[config.mk]
export PLATFORM = ihp-sg13g2
export DESIGN_NAME = mc_ctrl
export DESIGN_NICKNAME = d
export VERILOG_FILES = /design/src/rtl/mc_ctrl.sv
export SDC_FILE = /design/constraint.sdc
export NUM_CORES = 1
export LEC_CHECK = 0
export BUFFER_PORTS_ARGS = -buffer_cell sg13g2_buf_2
export CAP_MARGIN = 20
export CORE_MARGIN = 30
export CORE_UTILIZATION = 35
export DETAILED_ROUTE_END_ITERATION = 10
export GPL_ROUTABILITY_DRIVEN = 0
export SLEW_MARGIN = 30
export SYNTH_ARGS = -nofsm -noshare
export SYNTH_HDL_FRONTEND = slang
export SYNTH_SLANG_ARGS = --single-unit
[constraint.sdc]
create_clock -name clk -period 1.1 [get_ports clk]
set_input_delay 0.11 -clock clk [delete_from_list [all_inputs] [get_ports clk]]
set_output_delay 0.11 -clock clk [all_outputs]
set_load 0.02 [all_outputs]
[src/rtl/mc_ctrl.sv]
// rtl/mc_ctrl.sv - multi-cycle RV32I-subset control FSM with memory handshake and timeout trap
module mc_ctrl #(
   parameter int MAX_WAIT = 255
) (
   input  logic        clk,
   input  logic        rst_n,
   input  logic [31:0] inst,
   input  logic        alu_f,
   input  logic        mem_ready,
   output logic        mem_req,
   output logic        ram_we,
   output logic        ir_we,
   output logic        pc_we,
   output logic [1:0]  npc_op,
   output logic        rf_we,
   output logic [1:0]  wd_sel,
   output logic [2:0]  sext_op,
   output logic [3:0]  alu_op,
   output logic        alub_sel,
   output logic        trap,
   output logic [1:0]  trap_cause
);

   typedef enum logic [2:0] {S_FETCH, S_DECODE, S_EXEC, S_MEM, S_WB, S_TRAP} state_t;
   typedef enum logic [3:0] {C_R, C_I, C_LW, C_SW, C_BR, C_LUI, C_JAL, C_JALR, C_ILL} cls_t;

   localparam logic [7:0] MAX_W = 8'(MAX_WAIT);

   state_t      state;
   logic [7:0]  wait_cnt;
   logic [7:0]  wait_nxt;
   logic        timeout;
   logic [1:0]  cause_q;

   cls_t        cls;
   logic [3:0]  dec_alu;
   logic        dec_sel;
   logic [2:0]  dec_sext;

   logic [6:0]  opcode;
   logic [2:0]  funct3;
   logic [6:0]  funct7;
   logic        f7_zero;
   logic        f7_alt;
   logic        unused_inst;

   assign opcode      = inst[6:0];
   assign funct3      = inst[14:12];
   assign funct7      = inst[31:25];
   assign f7_zero     = (funct7 == 7'b0000000);
   assign f7_alt      = (funct7 == 7'b0100000);
   assign unused_inst = ^{inst[24:15], inst[11:7]};

   always_comb begin
      cls      = C_ILL;
      dec_alu  = 4'd0;
      dec_sel  = 1'b0;
      dec_sext = 3'd0;
      case (opcode)
         7'b0110011: begin
            case (funct3)
               3'b000: if (f7_zero || f7_alt) begin cls = C_R; dec_alu = f7_alt ? 4'd1 : 4'd0; end
               3'b001: if (f7_zero) begin cls = C_R; dec_alu = 4'd5; end
               3'b100: if (f7_zero) begin cls = C_R; dec_alu = 4'd4; end
               3'b101: if (f7_zero || f7_alt) begin cls = C_R; dec_alu = f7_alt ? 4'd7 : 4'd6; end
               3'b110: if (f7_zero) begin cls = C_R; dec_alu = 4'd3; end
               3'b111: if (f7_zero) begin cls = C_R; dec_alu = 4'd2; end
               default: cls = C_ILL;
            endcase
         end
         7'b0010011: begin
            dec_sel = 1'b1;
            // Only shift-immediates carry funct7; arithmetic immediates use the full 12 bits
            case (funct3)
               3'b000: begin cls = C_I; dec_alu = 4'd0; end
               3'b100: begin cls = C_I; dec_alu = 4'd4; end
               3'b110: begin cls = C_I; dec_alu = 4'd3; end
               3'b111: begin cls = C_I; dec_alu = 4'd2; end
               3'b001: if (f7_zero) begin cls = C_I; dec_alu = 4'd5; end
               3'b101: if (f7_zero || f7_alt) begin cls = C_I; dec_alu = f7_alt ? 4'd7 : 4'd6; end
               default: cls = C_ILL;
            endcase
         end
         7'b0000011: begin
            dec_sel = 1'b1;
            if (funct3 == 3'b010) cls = C_LW;
         end
         7'b0100011: begin
            dec_sel  = 1'b1;
            dec_sext = 3'd1;
            if (funct3 == 3'b010) cls = C_SW;
         end
         7'b1100011: begin
            dec_sext = 3'd2;
            case (funct3)
               3'b000: begin cls = C_BR; dec_alu = 4'd9;  end
               3'b001: begin cls = C_BR; dec_alu = 4'd10; end
               3'b100: begin cls = C_BR; dec_alu = 4'd11; end
               3'b101: begin cls = C_BR; dec_alu = 4'd12; end
               default: cls = C_ILL;
            endcase
         end
         7'b0110111: begin cls = C_LUI; dec_alu = 4'd8; dec_sel = 1'b1; dec_sext = 3'd3; end
         7'b1101111: begin cls = C_JAL; dec_sel = 1'b1; dec_sext = 3'd4; end
         7'b1100111: begin
            dec_sel = 1'b1;
            if (funct3 == 3'b000) cls = C_JALR;
         end
         default: cls = C_ILL;
      endcase
   end

   // Counter saturates at MAX_WAIT; the trap fires on the cycle it would get there
   assign wait_nxt = (wait_cnt == MAX_W) ? MAX_W : wait_cnt + 8'd1;
   assign timeout  = (wait_nxt == MAX_W);

   always_ff @(posedge clk) begin
      if (!rst_n) begin
         state    <= S_FETCH;
         wait_cnt <= 8'd0;
         cause_q  <= 2'd0;
      end else begin
         case (state)
            S_FETCH: begin
               if (mem_ready) begin
                  state    <= S_DECODE;
                  wait_cnt <= 8'd0;
               end else if (timeout) begin
                  state    <= S_TRAP;
                  cause_q  <= 2'd2;
                  wait_cnt <= 8'd0;
               end else begin
                  wait_cnt <= wait_nxt;
               end
            end
            S_DECODE: begin
               wait_cnt <= 8'd0;
               if (cls == C_ILL) begin
                  state   <= S_TRAP;
                  cause_q <= 2'd1;
               end else begin
                  state <= S_EXEC;
               end
            end
            S_EXEC: begin
               wait_cnt <= 8'd0;
               if (cls == C_BR)                      state <= S_FETCH;
               else if (cls == C_LW || cls == C_SW)  state <= S_MEM;
               else                                  state <= S_WB;
            end
            S_MEM: begin
               if (mem_ready) begin
                  state    <= (cls == C_SW) ? S_FETCH : S_WB;
                  wait_cnt <= 8'd0;
               end else if (timeout) begin
                  state    <= S_TRAP;
                  cause_q  <= 2'd2;
                  wait_cnt <= 8'd0;
               end else begin
                  wait_cnt <= wait_nxt;
               end
            end
            S_WB: begin
               state    <= S_FETCH;
               wait_cnt <= 8'd0;
            end
            S_TRAP: wait_cnt <= 8'd0;
            default: begin
               state    <= S_FETCH;
               wait_cnt <= 8'd0;
            end
         endcase
      end
   end

   logic        mem_req_c, ram_we_c, ir_we_c, pc_we_c, rf_we_c, alub_sel_c, trap_c;
   logic [1:0]  npc_op_c, wd_sel_c;
   logic [2:0]  sext_op_c;
   logic [3:0]  alu_op_c;

   always_comb begin
      mem_req_c  = 1'b0;
      ram_we_c   = 1'b0;
      ir_we_c    = 1'b0;
      pc_we_c    = 1'b0;
      npc_op_c   = 2'd0;
      rf_we_c    = 1'b0;
      wd_sel_c   = 2'd0;
      sext_op_c  = 3'd0;
      alu_op_c   = 4'd0;
      alub_sel_c = 1'b0;
      trap_c     = 1'b0;
      case (state)
         S_FETCH: begin
            mem_req_c = 1'b1;
            ir_we_c   = mem_ready;
         end
         S_DECODE: sext_op_c = dec_sext;
         S_EXEC: begin
            sext_op_c  = dec_sext;
            alu_op_c   = dec_alu;
            alub_sel_c = dec_sel;
            // alu_f only reaches pc logic for branches, where alu_op is a compare
            if (cls == C_BR) begin
               pc_we_c  = 1'b1;
               npc_op_c = alu_f ? 2'd1 : 2'd0;
            end
         end
         S_MEM: begin
            sext_op_c  = dec_sext;
            alu_op_c   = dec_alu;
            alub_sel_c = dec_sel;
            mem_req_c  = 1'b1;
            ram_we_c   = (cls == C_SW);
            pc_we_c    = mem_ready && (cls == C_SW);
         end
         S_WB: begin
            sext_op_c  = dec_sext;
            alu_op_c   = dec_alu;
            alub_sel_c = dec_sel;
            rf_we_c    = 1'b1;
            pc_we_c    = 1'b1;
            if (cls == C_LW)                          wd_sel_c = 2'd1;
            else if (cls == C_JAL || cls == C_JALR)   wd_sel_c = 2'd2;
            if (cls == C_JAL)       npc_op_c = 2'd1;
            else if (cls == C_JALR) npc_op_c = 2'd2;
         end
         S_TRAP: trap_c = 1'b1;
         default: trap_c = 1'b0;
      endcase
   end

   assign mem_req    = rst_n & mem_req_c;
   assign ram_we     = rst_n & ram_we_c;
   assign ir_we      = rst_n & ir_we_c;
   assign pc_we      = rst_n & pc_we_c;
   assign npc_op     = rst_n ? npc_op_c : 2'd0;
   assign rf_we      = rst_n & rf_we_c;
   assign wd_sel     = rst_n ? wd_sel_c : 2'd0;
   assign sext_op    = rst_n ? sext_op_c : 3'd0;
   assign alu_op     = rst_n ? alu_op_c : 4'd0;
   assign alub_sel   = rst_n & alub_sel_c;
   assign trap       = rst_n & trap_c;
   assign trap_cause = rst_n ? cause_q : 2'd0;

endmodule

; ---- Word-level counts from Yosys, hierarchy flattened
; Index checks and enable logic that the tools add are counted.
[classes]
n_addsub = 1
eq_ne = 31
n_mux = 61
bitwise_logic = 9
n_reduce_logical = 18
[op_table]
columns = cell, count
row1 = 4-bit 2-to-1 mux, 10
row2 = 3-bit 2-to-1 mux, 12
row3 = 4-bit case mux with 4 select lines, 2
row4 = 4-bit case mux with 8 select lines, 1
row5 = 7-bit by 6-bit == test with 1-bit output (second input constant), 4
row6 = 2-bit 2-to-1 mux, 13
row7 = 7-bit == test (second input constant), 3
row8 = 4-bit case mux with 5 select lines, 1
row9 = 4-bit OR reduction, 5
row10 = 3-bit == test (second input constant), 6
row11 = 3-bit case mux with 6 select lines, 1
row12 = 8-bit == test (second input constant), 2
row13 = 3-bit case mux with 5 select lines, 1
row14 = 1-bit 2-to-1 mux, 13
row15 = 4-bit by 3-bit == test with 1-bit output (second input constant), 3
row16 = 3-bit case mux with 4 select lines, 1
row17 = 4-bit case mux with 3 select lines, 1
row18 = 3-bit by 2-bit == test with 1-bit output (second input constant), 3
row19 = 8-bit by 1-bit adder with 8-bit output (second input constant), 1
row20 = 4-bit by 2-bit == test with 1-bit output (second input constant), 2
row21 = 8-bit 2-to-1 mux, 1
row22 = 2-bit case mux with 2 select lines, 2
row23 = 4-bit case mux with 2 select lines, 1
row24 = 1-bit AND, 7
row25 = other kinds (17), 24
[word_totals]
regBits = 13

; ---- Logic depth before layout (Yosys ltp)
; Gate-level depths: netlist (run 1).
[depth]
word_depth = 11
mapped_depth = 7
depth_no_buf = 6

; ---- Worst setup path after synthesis (run 1)
; No wires, ideal clock.
[synth_path]
path_kind = reg-to-output
from = reg state[0]
to = out wd_sel[1]
arrival_time_ns = 1.252
required_time_ns = 0.990
path_slack_ns = -0.262
path_stages_with_launch = 8
n_path_buf = 1
path_cell_list = dfrbpq_1 > buf_2 > nor2b_1 > nor2b_1 > nand2_1 > nor4_1 > a21oi_1 > inv_1
[synth_via]
elab_chain_cells = 3
[synth_lines]
columns = item, line
row1 = "start, declared", 29  ; state_t state;
row2 = "start signal, assigned", 153  ; state <= (cls == C_SW) ? S_FETCH : S_WB;
row3 = 3-bit == test, 193  ; case (state)
row4 = 2-bit 2-to-1 mux, 193
row5 = 2-bit 2-to-1 mux, 239  ; assign wd_sel = rst_n ? wd_sel_c : 2'd0;
row6 = "end, declared", 16  ; output logic [1:0] wd_sel,
; No other way between the ends.

; ---- Worst setup path after layout (run 1)
[layout_path]
from = in inst[3]
to = out ram_we
[layout_via]
elab_chain_cells = 5
word_cells_on_any_way = 12
cone_classes = 9 x eq/ne / 2 x mux / 1 x bitwise
[layout_lines]
columns = item, line
row1 = "start, declared", 7  ; input logic [31:0] inst,
row2 = 7-bit == test (tied with other cells), 59  ; case (opcode)
row3 = 4-bit case mux with 8 select lines (*), 59
row4 = 4-bit by 2-bit == test with 1-bit output (*), 214  ; ram_we_c = (cls == C_SW);
row5 = 1-bit 2-to-1 mux (*), 193
row6 = 1-bit AND (*), 234  ; assign ram_we = rst_n & ram_we_c;
row7 = "end, declared", 11  ; output logic ram_we,
; Every way passes the cells marked *; elsewhere a longest branch is shown, timed or not.

==> metrics.cfg, run 1 <==
[run_status]
status = complete, but fails checks
violations = negative setup slack

[drt]
drt_wl_total_mm = 7.32
postRouteAntennaNets = 0
drt-pass1-iter-count = 4
drtIter0Drc = 163
drc = 0
avgViaCountPerCell = 5.68
wire_per_inst_um = 22.0
vias = 1891

[floorplanning]
die_x_um = 147
placementRows = 22
die_y_um = 147
start_util_pct = 36.7
taps = 0
dieArea_sq_um = 21500
fp.coreArea_sq_um = 7150
ios = 56

[timing]
maxSlewHeadroom_pct = 93.3
whs_ps = 235
period_share_pct = 105
setup_violations = 8
drv_slew = 0
fin_ws_ps = -52.3
clock_skew_ps = 4.19
worstMarginPinSlew_ps = 168
fin_crit_ps = 1150
fmax_mhz = 868
finalHoldViolCount = 0
rsz0062_at_grt = true
drv_fanout = 0

[synth]
ys_warn_count = 1
synth_area_leaders = dfrbpq_1 24%, o21ai_1 7.6%, a21oi_1 7.3%
yosysTopAreaCellShare_pct = 24.3
synth.distinct_cells = 36
syn-cell-area_sq_um = 2630
syn_area_per_cell_sq_um = 12.3
synth-seq-area-share_pct = 24.3
syn_inst = 213
synth.largest_area_cell = dfrbpq_1
ys_ff_latch = 13

[power_and_ir_drop]
p_leak_uw = 0.224
power_density_nw_per_um2 = 337
ir_worst_vdd_mv = 3.45
power_uw = 1290

[global_routing]
grt_start_max_net_pins = 9
antenna_found_initial = 0
grt_pass1_vias = 1821
track_usage_pct = 4.24
overflow = 0
grt_pass1_wl_mm = 10.9

[clock_tree]
numCtsBuffers = 3
clk_pin_slew_ps = 50
clk_latency_ps = 170
htree_num_levels = 1
cts_root_buf = buf_4
clock-sinks = 13
cts_tree = done
cts_buffer_depth = 2

[placement]
io_buffers = 40
dpl.hpwl_mm = 5.61
post-place-ws_ps = -155

[finish]
layout-drive-gt1-share_pct = 28.8
final_nets = 370
antenna_cells = 0
syn2layout_area_growth_pct = 46.3
finish.utilization_pct = 53.8
fillers = 441

[worst_setup_path]
critPathRequiredTime_ps = 990
crit_type = in -> out
cp_max_fo = 3
startpoint_type = primary input
arrival_ps = 1040
end_kind = output pin

[run]
max_cap_violations = 0

[worst_hold_path]
hold_class = in -> reg

[worst paths after layout]
path / cells past startpoint / start / endpoint / slack [ps]
hold / removal: 4 / rst_n / cause_q[0]$_SDFFE_PN0P_ / 240
setup / recovery: 8 / inst[3] / ram_we / -50
hold reg to reg: 2 / cause_q[1]$_SDFFE_PN0P_ / cause_q[1]$_SDFFE_PN0P_ / 310
setup reg to reg: 7 / state[1]$_SDFFE_PN0N_ / state[2]$_SDFFE_PN0N_ / 70
[metrics by stage]
step | setup TNS (ps) | std cells | instance area, sq um
after floorplan | 0 | 225 | 2740
after detailed placement | -1040 | 308 | 3360
final | -220 | 333 | 3840
after global placement | -856 | 308 | 3360
after global routing | -1140 | 333 | 3840
after CTS | -176 | 323 | 3630
[cell usage after synthesis]
master    number
nor4_2         2
nand3_1        6
buf_16         1
o21ai_1       22
and3_1         4
nor2_1        25
inv_1          8
nor3_1         4
nand3b_1       6
and4_1         4
nor2b_1        9
and2_1        12
xnor2_1        3
buf_2          2
nor3_2         2
buf_8          1
a21oi_1       21
a221oi_1       4
buf_1          4
or2_2          1
nand2_2        1
tiehi          1
or2_1          3
a22oi_1        5
buf_4          3
or4_2          1
xor2_1         3
nand2_1       15
nor2b_2        2
a21o_1         3
nand4_1        3
or4_1          2
nor4_1         4
dfrbpq_1      13
and3_2         1
nand2b_1      12
[worst max-delay path, cell delays in order]
cell,delay [ps]
buf_16,60
or2_1,140
nor4_2,170
and3_2,170
buf_1,70
buf_2,80
and4_1,170
buf_8,90
[registers in the layout, summed over array words and instances (netlist names)]
name      cells
wait_cnt      8
state         3
cause_q       2
[cells by family (layout without fill, tap and decap cells)]
group                  after synthesis  in the layout  share of synthesized area (%)
AO/OA/AOI/OAI                       55             55                           20.6
XOR/XNOR                             6              6                           3.32
buffers and inverters               19            127                           7.74
flip-flops                          13             13                           24.3
other                                1             13                          0.276
AND/OR/NAND/NOR                    119            119                           43.8
[cell usage in the layout (no fill, tap or decap), types with 6 or more instances in the layout]
| cell type | count |
|---|---|
| a21oi_1 | 17 |
| and2_1 | 12 |
| buf_1 | 59 |
| buf_2 | 45 |
| buf_4 | 6 |
| buf_8 | 6 |
| dfrbpq_1 | 10 |
| inv_1 | 7 |
| nand2_1 | 12 |
| nand2b_1 | 11 |
| nand3_1 | 6 |
| nand3b_1 | 6 |
| nor2_1 | 19 |
| nor2_2 | 6 |
| nor2b_1 | 6 |
| o21ai_1 | 22 |
| tiehi | 13 |
[layer usage]
layer	part of all wire, %	wire, um	track usage (%)	up-vias
Metal1	-	-	-	984
Metal2	54	3920	10.6	854
Metal3	43	3110	6.75	51
Metal4	3.6	261	0.0418	2
Metal5	0.31	23	0	-
[where the power goes]
| group | internal (uW) | switching, uW |
|---|---|---|
| Clock | 103 | 98.5 |
| Combinational | 192 | 213 |
| Sequential | 675 | 11.9 |
[layout make-up]
class / instances / area [sq um] / area share [%]
Multi-Input combinational cell: 180 / 1900 / 49.4
Timing Repair Buffer: 115 / 1110 / 29.0
Sequential cell: 13 / 642 / 16.7
Tie cell: 13 / 94.3 / 2.46
Inverter: 8 / 47.2 / 1.23
Clock buffer: 3 / 43.5 / 1.13
Clock inverter: 1 / 5.44 / 0.142
[what timing repair did]
| item | 4_1_cts | 5_1_grt |
|---|---|---|
| gates resized for setup | 18 | 20 |
| endpoints found under the setup margin | 17 | 24 |
| setup buffers | 11 | 10 |
| hold buffers | 0 | 0 |
| pin swaps | 11 | 13 |
Power figures use the tool's default switching activity.
==> run 2, diff against run 1 <==
Settings changed: CORE_UTILIZATION 35 to 50, PLACE_DENSITY set to 0.78, SETUP_SLACK_MARGIN set to 0.15.
Clock period 1.1 ns to 1.38 ns, I/O delays scaled along.
==> run 2 against run 1 <==
  * First-iteration DRC count rose by 12%
  * Largest cell class unchanged
  * The flow now finishes without violations
  * Largest power group unchanged
  * Clock-buffer cell count did not move
  * Flip-flop and latch count did not move
  * Setup slack improved by 200 ps
  * Combinational power fell by 30%
  * Clock power fell by 22%
  * Critical path type unchanged
  * Clock skew rose by 1.5 ps
==> metrics.cfg, run 2 (synthesis results as in run 1) <==
[run_status]
status = finished, final reports clean

[finish]
syn2layout_area_growth_pct = 32.6
layout-drive-gt1-share_pct = 25.6
finish.utilization_pct = 67.3
antenna_cells = 0
final_nets = 334
largest_reg_flops = 8
layout_common_cells = 42 x buf_2, 30 x buf_1, 22 x nor2_1, 22 x o21ai_1, 21 x a21oi_1
top_regs = wait_cnt x8, state x3, cause_q x2
regMostFlops = wait_cnt
fin_area_sq_um = 3480
layout_commonest_cell = buf_2

[global_routing]
grt_start_max_net_pins = 9
use_metal2_pct = 11.8
grt_pass1_wl_mm = 9.68
metal3_usage_pct = 7.28
track_usage_pct = 4.64
grt_pass1_vias = 1617
grtUsagemetal4_pct = 0
antenna_found_initial = 0
overflow = 0
busiest_layer = Metal2

[worst_setup_path]
crit_slowest_cell = or4_1
end_kind = output pin
crit_type = in -> out
cpMostUsedCell = buf_2
timing.critical_path.cells = buf_16, nand2_2, buf_2, buf_1, or4_1, nor2_1, o21ai_1, a21oi_1, buf_2
worst_path_largest_cell_delay_ps = 250
r2r_setup_slack_ps = 300
cp_max_fo = 4
critPathRequiredTime_ps = 1240
arrival_ps = 1100
startpoint_type = primary input

[timing]
fmax_mhz = 809
drv_fanout = 0
maxSlewHeadroom_pct = 91.9
finalHoldViolCount = 0
tns_ps = 0
fin_crit_ps = 1240
fin_ws_ps = 144
worstMarginPinSlew_ps = 202
setup_violations = 0
clock_skew_ps = 5.65
period_share_pct = 89.5
drv_slew = 0
whs_ps = 294
rsz0062_at_grt = true

[power_and_ir_drop]
power_density_nw_per_um2 = 284
p_leak_uw = 0.125
ir_worst_vdd_mv = 2.77

[clock_tree]
numCtsBuffers = 3
holdBufCountCts = 0
clk_latency_ps = 170
htree_num_levels = 1
clk_pin_slew_ps = 40
cts_tree = done
clock-sinks = 13
cts_root_buf = buf_4
cts_buffer_depth = 2

[floorplanning]
taps = 0
die_x_um = 132
die_y_um = 132
placementRows = 19
ios = 56
dieArea_sq_um = 17500
fp.coreArea_sq_um = 5170
start_util_pct = 50.8

[placement]
post-place-ws_ps = 56.6
dpl.hpwl_mm = 5.04
placed_area_sq_um = 3050
io_buffers = 40

[drt]
drt_wl_total_mm = 6.84
wire_per_inst_um = 23.0
drc = 0
avgViaCountPerCell = 6.02
postRouteAntennaNets = 0
vias = 1788
drt-pass1-iter-count = 4
drtIter0Drc = 183

[worst_hold_path]
hold_class = in -> reg

[run]
max_cap_violations = 0

-- run 2: cell types whose count changed in the layout (fill, tap and decap cells not counted), sizes merged --
cell	delta
buf	-36
-- run 2: path summary, 6_finish.rpt --
| check | end | startpoint | depth (start not counted) |
|---|---|---|---|
| hold reg to reg | wait_cnt[7]$_SDFF_PP0_ | wait_cnt[7]$_SDFF_PP0_ | 2 |
| hold / removal | state[0]$_SDFFE_PN0N_ | rst_n | 4 |
| setup / recovery | pc_we | inst[1] | 9 |
| setup reg to reg | wait_cnt[0]$_SDFF_PP0_ | wait_cnt[0]$_SDFF_PP0_ | 5 |
-- run 2: worst max-delay path: cells and delay by family --
family | cells | cell delay, ps
AND/OR/NAND/NOR | 3 | 400
buffers and inverters | 4 | 380
AO/OA/AOI/OAI | 2 | 180
-- run 2: power by group --
group / internal (uW) / total, uW / switching, uW
Clock: 82.3 / 157 / 75.2
Combinational: 130 / 282 / 152
Sequential: 537 / 550 / 12.5
Total: 750 / 990 / 239
-- run 2: area by class of cell --
cell class	count	area (sq um)
clock buffer	3	43.5
clock inverter	1	5.44
sequential	13	640
fill	275	1690
inverter	8	43.5
multi-input combinational	180	1840
timing repair buffer	79	811
tie	13	94.3
-- run 2: metrics by stage --
stage,total power (uW),instances
after floorplan,723,225
after global placement,786,270
after detailed placement,789,270
after CTS,955,283
after global routing,1030,297
final,990,297
-- run 2: repair_timing --
item / in CTS / in global routing
pin swaps: 7 / 12
gates resized for setup: 7 / 21
setup buffers: 9 / 14
setup endpoints to repair: 8 / 11
-- run 2: per-layer routing --
metal	vias to the layer above	wire [um]
Metal5	-	0
Metal4	0	434
Metal3	83	2700
Metal2	791	3700
Metal1	914	-
==> run 3, diff against run 2 <==
Settings changed: BUFFER_PORTS_ARGS -buffer_cell sg13g2_buf_2 to -buffer_cell sg13g2_buf_1, RECOVER_POWER set to 50.
==> run 3 against run 2 <==
  * Sequential power barely moved
  * Largest cell class unchanged
  * Non-clock buffer count rose by 12
  * Sequential share of layout area rose by 0.37 points
  * Power fell by 1.1%
  * Register-to-register slack got worse by 20 ps
  * Combinational power fell by 5%
  * Critical endpoint unchanged
  * Critical path depth did not move
  * Clock skew fell by 3.5 ps
  * Die area did not move
==> metrics.cfg, run 3 (synthesis results as in run 1) <==
[floorplanning]
die_y_um = 132
taps = 0
fp.coreArea_sq_um = 5170
die_x_um = 132
ios = 56
dieArea_sq_um = 17500
placementRows = 19
start_util_pct = 50.8

[drt]
drt_wl_total_mm = 6.79
avgViaCountPerCell = 5.93
vias = 1833
wl_metal4_um = 405
drc = 0
drtIter0Drc = 140
wire_per_inst_um = 22.0
wl_metal2_mm = 3.65
wl_metal3_mm = 2.74
drt-pass1-iter-count = 4
postRouteAntennaNets = 0

[worst_setup_path]
r2r.worst_path.cells = 5
cpMostUsedCell = buf_1
path_delay_family = simple AND/OR/NAND/NOR gates
r2r-start = wait_cnt[0]$_SDFF_PP0_
critical_path_buf_inv_count = 4
crit_slowest_cell = or4_1
worst_path_largest_cell_delay_ps = 240
startpoint_type = primary input
cp_max_fo = 7
end_kind = output pin
arrival_ps = 1090
timing.critical_path.cells = buf_4, buf_1, nand3b_1, buf_1, or4_1, nor2_2, o21ai_1, a21oi_1, buf_2
critPathRequiredTime_ps = 1240
crit_type = in -> out
r2r_setup_slack_ps = 280
r2r_end = wait_cnt[0]$_SDFF_PP0_

[finish]
layout-drive-gt1-share_pct = 13.6
final_nets = 346
largest_reg_flops = 8
top_regs = wait_cnt x8, state x3, cause_q x2
syn2layout_area_growth_pct = 30.3
finish.utilization_pct = 66.2
regMostFlops = wait_cnt
antenna_cells = 0
layout_common_cells = 75 x buf_1, 22 x nor2_1, 22 x o21ai_1
layout_commonest_cell = buf_1

[timing]
fin_ws_ps = 147
drv_fanout = 0
setup_violations = 0
fmax_mhz = 811
period_share_pct = 89.3
drv_slew = 0
tns_ps = 0
clock_skew_ps = 2.14
worstMarginPinSlew_ps = 198
rsz0062_at_grt = true
finalHoldViolCount = 0
maxSlewHeadroom_pct = 92.1
fin_crit_ps = 1230
whs_ps = 323

[run_status]
status = finished, final reports clean

[worst_hold_path]
min_to = state[2]$_SDFFE_PN0N_
hold_path_startpoint = rst_n
whs_path_depth = 4
hold_class = in -> reg

[global_routing]
grt_pass1_wl_mm = 10.2
overflow = 0
track_usage_pct = 4.91
antenna_found_initial = 0
grt_start_max_net_pins = 9
grt_pass1_vias = 1676

[placement]
dpl.hpwl_mm = 5.05
post-place-ws_ps = 36.4
io_buffers = 40

[power_and_ir_drop]
p_leak_uw = 0.121
ir_worst_vdd_mv = 2.20
power_density_nw_per_um2 = 286

[clock_tree]
cts_buffer_depth = 2
numCtsBuffers = 3
clock-sinks = 13
htree_num_levels = 1
clk_pin_slew_ps = 40
cts_root_buf = buf_4
clk_latency_ps = 170
cts_tree = done

[run]
max_cap_violations = 0

==> run 3: timing repair <==
action,CTS,global route
pin swaps,10,19
hold buffers,0,0
gates resized for setup,14,18
setup endpoints to repair,10,18
setup buffers,11,19
==> run 3: how the worst max path moves through the flow <==
| stage | cells past startpoint | startpoint | slack, ps | end |
|---|---|---|---|---|
| 4_1_cts | 9 | inst[3] | 150 | npc_op[0] |
| 2_1_floorplan | 7 | state[0]$_SDFFE_PN0N_ | 230 | wd_sel[1] |
| 5_1_grt | 6 | state[1]$_SDFFE_PN0N_ | 60 | alub_sel |
| 6_report | 9 | inst[4] | 150 | pc_we |
| 3_5_place_dp | 7 | inst[6] | 40 | cause_q[1]$_SDFFE_PN0P_ |
| 3_3_place_gp | 7 | inst[6] | 40 | alu_op[0] |
==> run 3: worst register-to-register path, stage by stage (launching register included) <==
cell and delay, ps:
dfrbpq_1 230, nand4_1 170, nor2_1 150, and2_1 160, nand2b_1 150, a21oi_1 100
==> run 3: power by group <==
part	total (uW)	switching (uW)	internal, uW
sequential	553	14.0	539
clock	157	75.0	82.2
combinational	269	151	118
total	979	240	739
==> run 3: area by class of cell <==
type                    instances  area (sq um)
multi-input cells             180          1840
fillers                       295          1750
repair buffers                 91           757
flip-flops and latches         13           642
tie cells                      13          94.3
clock buffers                   3          43.5
inverters                       8          43.5
clock inverters                 1          5.44
==> run 3: routing by layer <==
layer   GRT usage, %  part of all wire, %
Metal2          13.3                   54
Metal5             0                    0
Metal4             0                  6.0
Metal3          7.04                   40
==> run 3: through the flow <==
| step | cell area [sq um] | power (uW) | cells |
|---|---|---|---|
| 3_3_place_gp | 3030 | 782 | 275 |
| 5_1_grt | 3420 | 1030 | 309 |
| 6_report | 3420 | 979 | 309 |
| 3_5_place_dp | 3030 | 786 | 275 |
| 4_1_cts | 3220 | 956 | 290 |
| 2_1_floorplan | 2730 | 723 | 225 |
